==> src/rtl/ifft_module.sv <==
`default_nettype none
// ============================================================================
//  Module      : ifft_module
//  Description : Sequential radix-2 DIT inverse FFT. Frequency bins are
//                loaded serially into bit-reversed RAM positions. One
//                butterfly is computed in place per clock, with a 1/2 scale
//                per stage. Time samples are then streamed out in natural
//                order under valid/ready flow control.
//  Revision    : 1.0 - initial release
// ============================================================================
module ifft_module #(
    parameter int DATA_WIDTH = 16,
    parameter int FFT_POINTS = 8,
    parameter int TW_WIDTH   = 16
) (
    input  logic                  clk,
    input  logic                  rst,
    input  logic                  start,
    input  logic                  in_valid,
    output logic                  in_ready,
    input  logic [DATA_WIDTH-1:0] in_re,
    input  logic [DATA_WIDTH-1:0] in_im,
    output logic                  out_valid,
    input  logic                  out_ready,
    output logic [DATA_WIDTH-1:0] out_re,
    output logic [DATA_WIDTH-1:0] out_im,
    output logic                  out_last,
    output logic                  busy,
    output logic                  done
);

    // ------------------------------------------------------------------------
    // Derived constants
    // ------------------------------------------------------------------------
    localparam int c_LOG2N   = $clog2(FFT_POINTS);
    localparam int c_HALF    = FFT_POINTS / 2;
    localparam int c_SW      = 2;                            // stage index width (up to 4 stages)
    localparam int c_XW      = DATA_WIDTH + 2;               // butterfly add/sub width
    localparam int c_FW      = DATA_WIDTH + TW_WIDTH + 1;    // full product-sum width
    localparam int c_ROM_SH  = 4 - c_LOG2N;                  // scales twiddle index onto 16-point table

    localparam logic [c_LOG2N-1:0] c_LAST_IDX   = c_LOG2N'(FFT_POINTS - 1);
    localparam logic [c_LOG2N-1:0] c_LAST_BFLY  = c_LOG2N'(c_HALF - 1);
    localparam logic [c_LOG2N-1:0] c_ONE        = c_LOG2N'(1);
    localparam logic [c_SW-1:0]    c_LAST_STAGE = c_SW'(c_LOG2N - 1);

    // Only 8- and 16-point transforms have twiddles in the table below
    if (!(FFT_POINTS == 8 || FFT_POINTS == 16)) begin : g_bad_points
        $error("ifft_module: FFT_POINTS must be 8 or 16");
    end

    // ------------------------------------------------------------------------
    // State machine encoding
    // ------------------------------------------------------------------------
    typedef enum logic [1:0] {
        S_IDLE    = 2'd0,
        S_LOAD    = 2'd1,
        S_COMPUTE = 2'd2,
        S_UNLOAD  = 2'd3
    } state_t;

    state_t                   r_state;
    state_t                   w_state_nxt;

    logic [c_LOG2N-1:0]       r_cnt;      // load index / butterfly index / output index
    logic [c_SW-1:0]          r_stage;
    logic                     r_done;

    // Sample RAM: register array so a pair can be read and both results
    // written back in the same cycle
    logic signed [DATA_WIDTH-1:0] r_mem_re [FFT_POINTS];
    logic signed [DATA_WIDTH-1:0] r_mem_im [FFT_POINTS];

    // ------------------------------------------------------------------------
    // Helper functions
    // ------------------------------------------------------------------------
    function automatic logic [c_LOG2N-1:0] f_bitrev(input logic [c_LOG2N-1:0] v);
        logic [c_LOG2N-1:0] r;
        r = '0;
        for (int i = 0; i < c_LOG2N; i++) begin
            r[i] = v[c_LOG2N-1-i];
        end
        return r;
    endfunction

    // 16-point twiddle table, cos(2*pi*j/16) in Q2.14; 8-point uses even entries
    function automatic logic signed [TW_WIDTH-1:0] f_tw_cos(input logic [3:0] j);
        logic signed [TW_WIDTH-1:0] v;
        case (j)
            4'd0:    v = TW_WIDTH'(16384);
            4'd1:    v = TW_WIDTH'(15137);
            4'd2:    v = TW_WIDTH'(11585);
            4'd3:    v = TW_WIDTH'(6270);
            4'd4:    v = TW_WIDTH'(0);
            4'd5:    v = TW_WIDTH'(-6270);
            4'd6:    v = TW_WIDTH'(-11585);
            4'd7:    v = TW_WIDTH'(-15137);
            default: v = TW_WIDTH'(0);
        endcase
        return v;
    endfunction

    // Positive-angle sine: the inverse transform rotates counter-clockwise
    function automatic logic signed [TW_WIDTH-1:0] f_tw_sin(input logic [3:0] j);
        logic signed [TW_WIDTH-1:0] v;
        case (j)
            4'd0:    v = TW_WIDTH'(0);
            4'd1:    v = TW_WIDTH'(6270);
            4'd2:    v = TW_WIDTH'(11585);
            4'd3:    v = TW_WIDTH'(15137);
            4'd4:    v = TW_WIDTH'(16384);
            4'd5:    v = TW_WIDTH'(15137);
            4'd6:    v = TW_WIDTH'(11585);
            4'd7:    v = TW_WIDTH'(6270);
            default: v = TW_WIDTH'(0);
        endcase
        return v;
    endfunction

    // ------------------------------------------------------------------------
    // Transfer qualifiers
    // ------------------------------------------------------------------------
    logic w_in_xfer;
    logic w_out_xfer;
    assign w_in_xfer  = in_valid  & (r_state == S_LOAD);
    assign w_out_xfer = out_ready & (r_state == S_UNLOAD);

    // ------------------------------------------------------------------------
    // Butterfly addressing: butterfly b of stage s splits into group g and
    // offset k (span h = 2^s); A = g*2h + k, B = A + h, twiddle m = k*N/(2h)
    // ------------------------------------------------------------------------
    logic [c_LOG2N-1:0] w_span;
    logic [c_LOG2N-1:0] w_mask;
    logic [c_LOG2N-1:0] w_k;
    logic [c_LOG2N-1:0] w_idx_a;
    logic [c_LOG2N-1:0] w_idx_b;
    logic [c_LOG2N-1:0] w_tw_idx;
    logic [3:0]         w_rom_idx;

    assign w_span    = c_ONE << r_stage;
    assign w_mask    = w_span - c_ONE;
    assign w_k       = r_cnt & w_mask;
    assign w_idx_a   = ((r_cnt & ~w_mask) << 1) | w_k;
    assign w_idx_b   = w_idx_a | w_span;
    assign w_tw_idx  = w_k << (c_LAST_STAGE - r_stage);
    assign w_rom_idx = 4'(w_tw_idx) << c_ROM_SH;

    // ------------------------------------------------------------------------
    // Butterfly datapath: t = B*W, A' = (A+t)/2, B' = (A-t)/2
    // ------------------------------------------------------------------------
    logic signed [DATA_WIDTH-1:0] w_a_re, w_a_im, w_b_re, w_b_im;
    logic signed [TW_WIDTH-1:0]   w_wr, w_wi;
    logic signed [c_FW-1:0]       w_b_re_x, w_b_im_x, w_wr_x, w_wi_x;
    logic signed [c_FW-1:0]       w_p_rr, w_p_ii, w_p_ri, w_p_ir;
    logic signed [c_XW-1:0]       w_t_re, w_t_im, w_a_re_x, w_a_im_x;
    logic signed [DATA_WIDTH-1:0] w_new_a_re, w_new_a_im, w_new_b_re, w_new_b_im;

    assign w_a_re = r_mem_re[w_idx_a];
    assign w_a_im = r_mem_im[w_idx_a];
    assign w_b_re = r_mem_re[w_idx_b];
    assign w_b_im = r_mem_im[w_idx_b];
    assign w_wr   = f_tw_cos(w_rom_idx);
    assign w_wi   = f_tw_sin(w_rom_idx);

    assign w_b_re_x = {{(c_FW-DATA_WIDTH){w_b_re[DATA_WIDTH-1]}}, w_b_re};
    assign w_b_im_x = {{(c_FW-DATA_WIDTH){w_b_im[DATA_WIDTH-1]}}, w_b_im};
    assign w_wr_x   = {{(c_FW-TW_WIDTH){w_wr[TW_WIDTH-1]}}, w_wr};
    assign w_wi_x   = {{(c_FW-TW_WIDTH){w_wi[TW_WIDTH-1]}}, w_wi};

    assign w_p_rr = w_b_re_x * w_wr_x;
    assign w_p_ii = w_b_im_x * w_wi_x;
    assign w_p_ri = w_b_re_x * w_wi_x;
    assign w_p_ir = w_b_im_x * w_wr_x;

    // Twiddles carry 14 fractional bits; truncate them away after the sum
    assign w_t_re = c_XW'((w_p_rr - w_p_ii) >>> 14);
    assign w_t_im = c_XW'((w_p_ri + w_p_ir) >>> 14);

    assign w_a_re_x = {{2{w_a_re[DATA_WIDTH-1]}}, w_a_re};
    assign w_a_im_x = {{2{w_a_im[DATA_WIDTH-1]}}, w_a_im};

    assign w_new_a_re = DATA_WIDTH'((w_a_re_x + w_t_re) >>> 1);
    assign w_new_a_im = DATA_WIDTH'((w_a_im_x + w_t_im) >>> 1);
    assign w_new_b_re = DATA_WIDTH'((w_a_re_x - w_t_re) >>> 1);
    assign w_new_b_im = DATA_WIDTH'((w_a_im_x - w_t_im) >>> 1);

    // ------------------------------------------------------------------------
    // State register
    // ------------------------------------------------------------------------
    always_ff @(posedge clk) begin
        if (rst) begin
            r_state <= S_IDLE;
        end else begin
            r_state <= w_state_nxt;
        end
    end

    // Next-state decode and handshake outputs
    always_comb begin
        w_state_nxt = r_state;
        in_ready    = 1'b0;
        out_valid   = 1'b0;
        busy        = 1'b1;
        case (r_state)
            S_IDLE: begin
                busy = 1'b0;
                if (start) begin
                    w_state_nxt = S_LOAD;
                end
            end
            S_LOAD: begin
                in_ready = 1'b1;
                if (in_valid && (r_cnt == c_LAST_IDX)) begin
                    w_state_nxt = S_COMPUTE;
                end
            end
            S_COMPUTE: begin
                if ((r_stage == c_LAST_STAGE) && (r_cnt == c_LAST_BFLY)) begin
                    w_state_nxt = S_UNLOAD;
                end
            end
            S_UNLOAD: begin
                out_valid = 1'b1;
                if (out_ready && (r_cnt == c_LAST_IDX)) begin
                    w_state_nxt = S_IDLE;
                end
            end
            default: begin
                w_state_nxt = S_IDLE;
            end
        endcase
    end

    // Shared index counter and stage counter; every phase ends with them at 0
    always_ff @(posedge clk) begin
        if (rst) begin
            r_cnt   <= '0;
            r_stage <= '0;
        end else begin
            case (r_state)
                S_IDLE: begin
                    r_cnt   <= '0;
                    r_stage <= '0;
                end
                S_LOAD: begin
                    if (w_in_xfer) begin
                        r_cnt <= r_cnt + c_ONE;
                    end
                end
                S_COMPUTE: begin
                    if (r_cnt == c_LAST_BFLY) begin
                        r_cnt   <= '0;
                        r_stage <= (r_stage == c_LAST_STAGE) ? '0 : r_stage + c_SW'(1);
                    end else begin
                        r_cnt <= r_cnt + c_ONE;
                    end
                end
                S_UNLOAD: begin
                    if (w_out_xfer) begin
                        r_cnt <= r_cnt + c_ONE;
                    end
                end
                default: begin
                    r_cnt   <= '0;
                    r_stage <= '0;
                end
            endcase
        end
    end

    // Sample RAM writes: bit-reversed load, then in-place butterfly results
    always_ff @(posedge clk) begin
        if (w_in_xfer) begin
            r_mem_re[f_bitrev(r_cnt)] <= in_re;
            r_mem_im[f_bitrev(r_cnt)] <= in_im;
        end else if (r_state == S_COMPUTE) begin
            r_mem_re[w_idx_a] <= w_new_a_re;
            r_mem_im[w_idx_a] <= w_new_a_im;
            r_mem_re[w_idx_b] <= w_new_b_re;
            r_mem_im[w_idx_b] <= w_new_b_im;
        end
    end

    // Completion pulse, raised the cycle after the final output transfer
    always_ff @(posedge clk) begin
        if (rst) begin
            r_done <= 1'b0;
        end else begin
            r_done <= w_out_xfer && (r_cnt == c_LAST_IDX);
        end
    end

    // Output data reads straight from RAM so it stays stable during stalls
    assign out_re   = (r_state == S_UNLOAD) ? r_mem_re[r_cnt] : '0;
    assign out_im   = (r_state == S_UNLOAD) ? r_mem_im[r_cnt] : '0;
    assign out_last = out_valid & (r_cnt == c_LAST_IDX);
    assign done     = r_done;

endmodule
`default_nettype wire
==> config.mk <==
export PLATFORM = asap7
export DESIGN_NAME = ifft_module
export DESIGN_NICKNAME = d
export VERILOG_FILES = /design/src/rtl/ifft_module.sv
export SDC_FILE = /design/constraint.sdc
export NUM_CORES = 2
export LEC_CHECK = 0
export ABC_AREA = 0
export BUFFER_PORTS_ARGS = -buffer_cell BUFx4_ASAP7_75t_R
export CORE_UTILIZATION = 45
export CORNER = BC
export CTS_BUF_LIST = BUFx4_ASAP7_75t_R BUFx8_ASAP7_75t_R
export CTS_CLUSTER_SIZE = 12
export DETAILED_ROUTE_END_ITERATION = 6
export SLEW_MARGIN = 10
export SYNTH_ARGS = -nofsm -noshare
export SYNTH_HDL_FRONTEND = slang
export SYNTH_SLANG_ARGS = --single-unit
==> constraint.sdc <==
# times in ps, capacitances in fF
create_clock -name clk -period 2370 [get_ports clk]
set_input_delay 474 -clock clk [delete_from_list [all_inputs] [get_ports clk]]
set_output_delay 474 -clock clk [all_outputs]
set_load 2 [all_outputs]
---- Word-level counts from Yosys, hierarchy flattened ----
Memory sizes are Yosys's and may differ from the RTL's. A register that Yosys moved wholly into a read port is not among the register bits.
Index checks and enable logic that the tools add are counted.
cells by class
  shift-type cells ........................ 2
  magnitude comparators ................... 0
  equal/unequal tests ..................... 13
  multiplexer cells ....................... 34
  $add $sub $neg .......................... 10
  divide/modulo/power cells ............... 0
  bitwise gates (word level) .............. 8
  reductions and logical operators ........ 11
  $mul .................................... 4
operators by type and width
  operator                                             number
  multiplier 16 x 16 -> 31 bit                         4
  2-to-1 mux 16 bit                                    6
  adder 16 x 17 -> 17 bit                              2
  subtractor 16 x 17 -> 17 bit                         2
  OR reduction 16 bit                                  2
  adder 31 bit                                         1
  subtractor 31 bit                                    1
  2-to-1 mux 3 bit                                     9
  2-to-1 mux 2 bit                                     6
  != test 2 bit, second input constant                 6
  case mux 3 bit (4 select lines)                      1
  2-to-1 mux 1 bit                                     10
  case mux 2 bit (4 select lines)                      1
  equality test 2 bit, second input constant           3
  bitwise OR 3 bit                                     2
  logical AND 1 bit                                    4
  case mux 2 bit (2 select lines)                      1
  AND reduction 2 bit                                  2
  AND reduction 4 bit                                  1
  adder 3 x 1 -> 3 bit, second input constant          1
  AND 1 bit                                            3
  AND 3 bit                                            1
  equality test 3 x 2 -> 1 bit, second input constant  1
  equality test 3 bit, second input constant           1
  other kinds (11)                                     11
word-level totals
  output and inout port bits .............. 37
  word-level logic and storage cells ...... 90
  bits in latches ......................... 0
  input bits .............................. 37
  RAM bits ................................ 256
  memories kept ........................... 4
  register bits after elaboration ......... 8
  memory bits (read-only) ................. 240
memories
  name              depth  width  rd ports  clocked after Yosys merged registers in  wr ports  RTL line  text
  (name not given)  8      16     1         0                                        0         89        case (j)
  r_mem_im          8      16     3         1                                        2         72        logic signed [DATA_WIDTH-1:0] r_mem_im [FFT_POINTS];
  r_mem_re          8      16     3         1                                        2         71        logic signed [DATA_WIDTH-1:0] r_mem_re [FFT_POINTS];
  (name not given)  8      14     1         0                                        0         106       case (j)

---- Longest topological paths before layout ----
An unclocked memory read counts as a cell.
  depth after elaboration ................. 11
  mapped depth ............................ 56
  depth with buffers taken out ............ 46

---- Worst setup path before layout ----
No wires, ideal clock.
  path type ............................... reg-to-reg
  from .................................... register r_cnt[0]
  to ...................................... memory r_mem_re[0][14]
  data required time ...................... 2354.6 ps
  cell stages (with the launch flop) ...... 52
  setup time .............................. 15.4 ps
  data arrival time ....................... 1236.1 ps
  clock period less this slack ............ 1251.6 ps
  path slack .............................. 1118.4 ps
  buffers on the path ..................... 11
  cells stage by stage .................... DFFHQNx1 -> BUFx6f -> BUFx2 -> BUFx2 -> BUFx2 -> BUFx2 -> BUFx2 -> BUFx2 -> BUFx2 -> BUFx2 -> BUFx2 -> BUFx2 -> AND3x1 -> AO21x1 -> AO32x1 -> OR3x1 -> AND2x2 -> INVx1 -> [16 not listed] -> OA21x2 -> OAI21x1 -> AND2x2 -> MAJx2 -> XNOR2x2 -> OA21x2 -> FAx1 -> FAx1 -> OR4x1 -> OA31x2 -> MAJx2 -> OA21x2 -> MAJx2 -> OA21x2 -> OA21x2 -> OR4x1 -> OAI21x1 -> AO221x1
RTL lines
  what                    RTL line  text
  start, declared         65        logic [c_LOG2N-1:0] r_cnt;
  start signal, assigned  247       r_cnt <= r_cnt + c_ONE;
  start signal, assigned  255       r_cnt <= r_cnt + c_ONE;
  start signal, assigned  260       r_cnt <= r_cnt + c_ONE;
  end, declared           71

==> summary.md <==
| Metric | Value |
|---|---|
| CP Buf/Inv Count | `5` |
| Synth area leader | `FAx1` |
| CTS buffer count | `31` |
| VDD IR max | `between 7 and 8 mV` |
| Die Wd | `between 40 and 50 um` |
| Commonest non-fill, non-tap cell in the layout | `INVx1` |
| HP Class | `reg2reg` |
| WP data required | `2425 ps` |
| Synth warnings | `1` |
| Worst-Skew Late Latency | `around 70 ps` |
| Hold buffer count at CTS | `0` |
| Lkg Pwr | `roughly 550 nW` |
| Worst Max-Slew Pin Slew | `273 ps` |
| Final Setup Violations | `0` |
| WHS | `38.6 ps` |
| PD cells | `4870 nW/um^2` |
| Main synth FF type | `DFFHQNx1` |
| Crit path DAT | `1541 ps` |
| Post-CTS Setup Bufs | `0` |
| Placed Cells | `between 6,000 and 7,000` |
| CTS Sinks | `267` |
| Cts repair resizes | `0` |
| CP Launch Type | `flop` |
| Setup slack after layout | `884 ps` |
| Die Footprint | `1770 sq um` |
| Starting Density | `between 40% and 50%` |
| Starting DRT DRC Count | `1,838` |
| DRT Pass-1 Iters | `4` |
| Crit-path max cell delay | `97 ps` |
| Routed vias | `61,561` |
| Port-buffer cells | `73` |
| Rel. slew slack | `14.6%` |
| Pin count of the biggest net entering global routing | `105` |
| Layout Skew | `5.80 ps` |
| Commonest cells after routing, fill and taps aside | `INVx1 (1,001), NAND2x1 (578), AO21x1 (534), FAx1 (479), OA211x2 (451)` |
| Mapped Cells | `6,530` |
| Synth Area per Inst | `0.111 sq um` |
| DRT M2 WL | `7.94 mm` |
| CTS Root Cell | `BUFx8` |
| Highest-delay cell along the critical path | `NAND2x2` |
| Max Clk Rate | `673 MHz` |
| Diode count | `0` |
| Vias per Instance | `9.30` |
| Die H | `42.1 um` |
| Sequential area share after synthesis | `approximately 11%` |
| Synth top area cells | `FAx1 (14%), DFFHQNx1 (11%), XNOR2x2 (8.3%), OA211x2 (7.3%), NAND2x1 (7.0%)` |
| Place WS | `915 ps` |
| Clock period minus worst slack | `1486 ps` |
| Status | `completed` |
| CTS tree | `done` |
| Area grow syn2layout | `-0.379%` |
| GRT overflow | `0` |
| Count of unique library cells instantiated by Yosys | `57` |
| Mapped Area | `723 sq um` |
| Vias in the first global route | `~53,000` |
| Final period utilization | `between 60% and 70%` |
| Unrepaired setup endpoints after global routing | `no` |
| Worst-path clk slew | `between 10 and 15 ps` |
| Hpwl dp | `17.6 mm` |
| First-pass GRT wire length | `34.6 mm` |
| WL final | `24.8 mm` |
| Drc violations | `0` |
| Post-route insts no fill | `6,623` |
| CP endpoint kind | `flop` |
| Clock Path Buffers | `3` |
| H-tree depth | `1` |
| Io pins | `74` |
| Ys async rst share | `0%` |
| Max FO, Critical Path | `just over 70` |
| Post-synth top area share | `between 10% and 20%` |
| Synthesized net count | `7,046` |
| WL M3 | `about 12 mm` |
| Rows | `148` |
| Routed len/inst | `3.74 um` |
| Top delay family on crit path | `adder cells` |
| Share of layout cells above drive strength 1 | `33.4%` |
| Slew Limit Fails | `0` |
| Top cell by count, worst path | `FAx1` |
| M4 WL | `3.76 mm` |
| Routed Antenna Nets | `0` |
| FF+latch count, synth | `267` |
| Critical path class | `reg2reg` |
| GR Util All Layers | `~16%` |
| Setup TNS | `0 ps` |
| CORE AREA | `1600 sq um` |
| RePlAce Congestion | `0.642` |
| Final hold viol count | `0` |
| Nets | `around 6,700` |
| Total of max-cap violations | `0` |
==> power by group <==
part	internal, mW	total [mW]	switching, mW
clock	0.0900	0.158	0.0680
combinational	1.34	3.06	1.73
sequential	0.241	0.291	0.0507
total	1.67	3.51	1.84
==> per-stage QoR <==
step,util (%),instance area [sq um],power [mW]
after floorplan,-,723,2.94
after global placement,44.5,712,3.30
after detailed placement,44.5,712,3.30
after CTS,45.1,721,3.47
after global routing,45.1,721,3.60
final,45.1,721,3.51
==> state kept, by name (all words and copies together) (netlist names), named ones only <==
signal and cells:
r_cnt 3, r_mem_re 128, done 1, r_stage 2, r_state 2, r_mem_im 128
==> cell type report <==
cell class              instances  area [sq um]
clock buffers                  54          8.43
clock inverters                 3         0.175
fillers                      8538           878
inverters                    1011          44.5
multi-input cells            4787           566
flip-flops and latches        267          78.0
well taps                     371          10.8
repair buffers                130          12.8
==> worst paths after layout <==
| kind | start | endpoint | slack [ps] | cells past startpoint |
|---|---|---|---|---|
| worst max-delay path | r_stage[1] | r_mem_re[4][12] | 884 | 42 |
| worst max register to register | r_stage[1] | r_mem_re[4][12] | 884 | 42 |
| worst min-delay path | r_mem_re[0][12] | r_mem_re[0][12] | 39 | 1 |
| worst min register to register | r_mem_re[0][12] | r_mem_re[0][12] | 39 | 1 |
==> logic make-up after synthesis <==
group                      Yosys count  share of synthesized area [%]
buffers and inverters             1476                           11.0
and+or+nand+nor                   1892                           23.5
AOI/OAI and AO/OA                 1803                           28.0
DFF                                267                           10.8
xor gates and xnor gates           515                           11.4
adders and majority gates          577                           15.3
==> synthesized netlist by cell type (all sizes together) (17+ instances only) <==
cell / n
OR3: 208
OR4: 48
AO32: 48
AND2: 313
OR2: 144
NAND2: 583
AND3: 308
INV: 1011
OAI21: 62
XNOR2: 378
AO211: 17
AND4: 37
AO221: 122
MAJ: 98
XOR2: 137
FA: 479
AOI21: 146
NOR2: 214
OAI22: 24
OA21: 277
DFFHQN: 267
BUF: 465
AO21: 545
OA211: 451
OA22: 17
AO22: 26
==> routing by layer <==
metal / up-vias / GRT usage, % / share of wire, %
M1: 20201 / - / -
M4: 561 / 5.01 / 15
M3: 5707 / 34.2 / 49
M5: 25 / 3.07 / 3.1
M2: 35053 / 36.4 / 32
M6: 14 / 0.0385 / 0.040
M7: - / 0.185 / 0.15
Power figures use the tool's default switching activity.
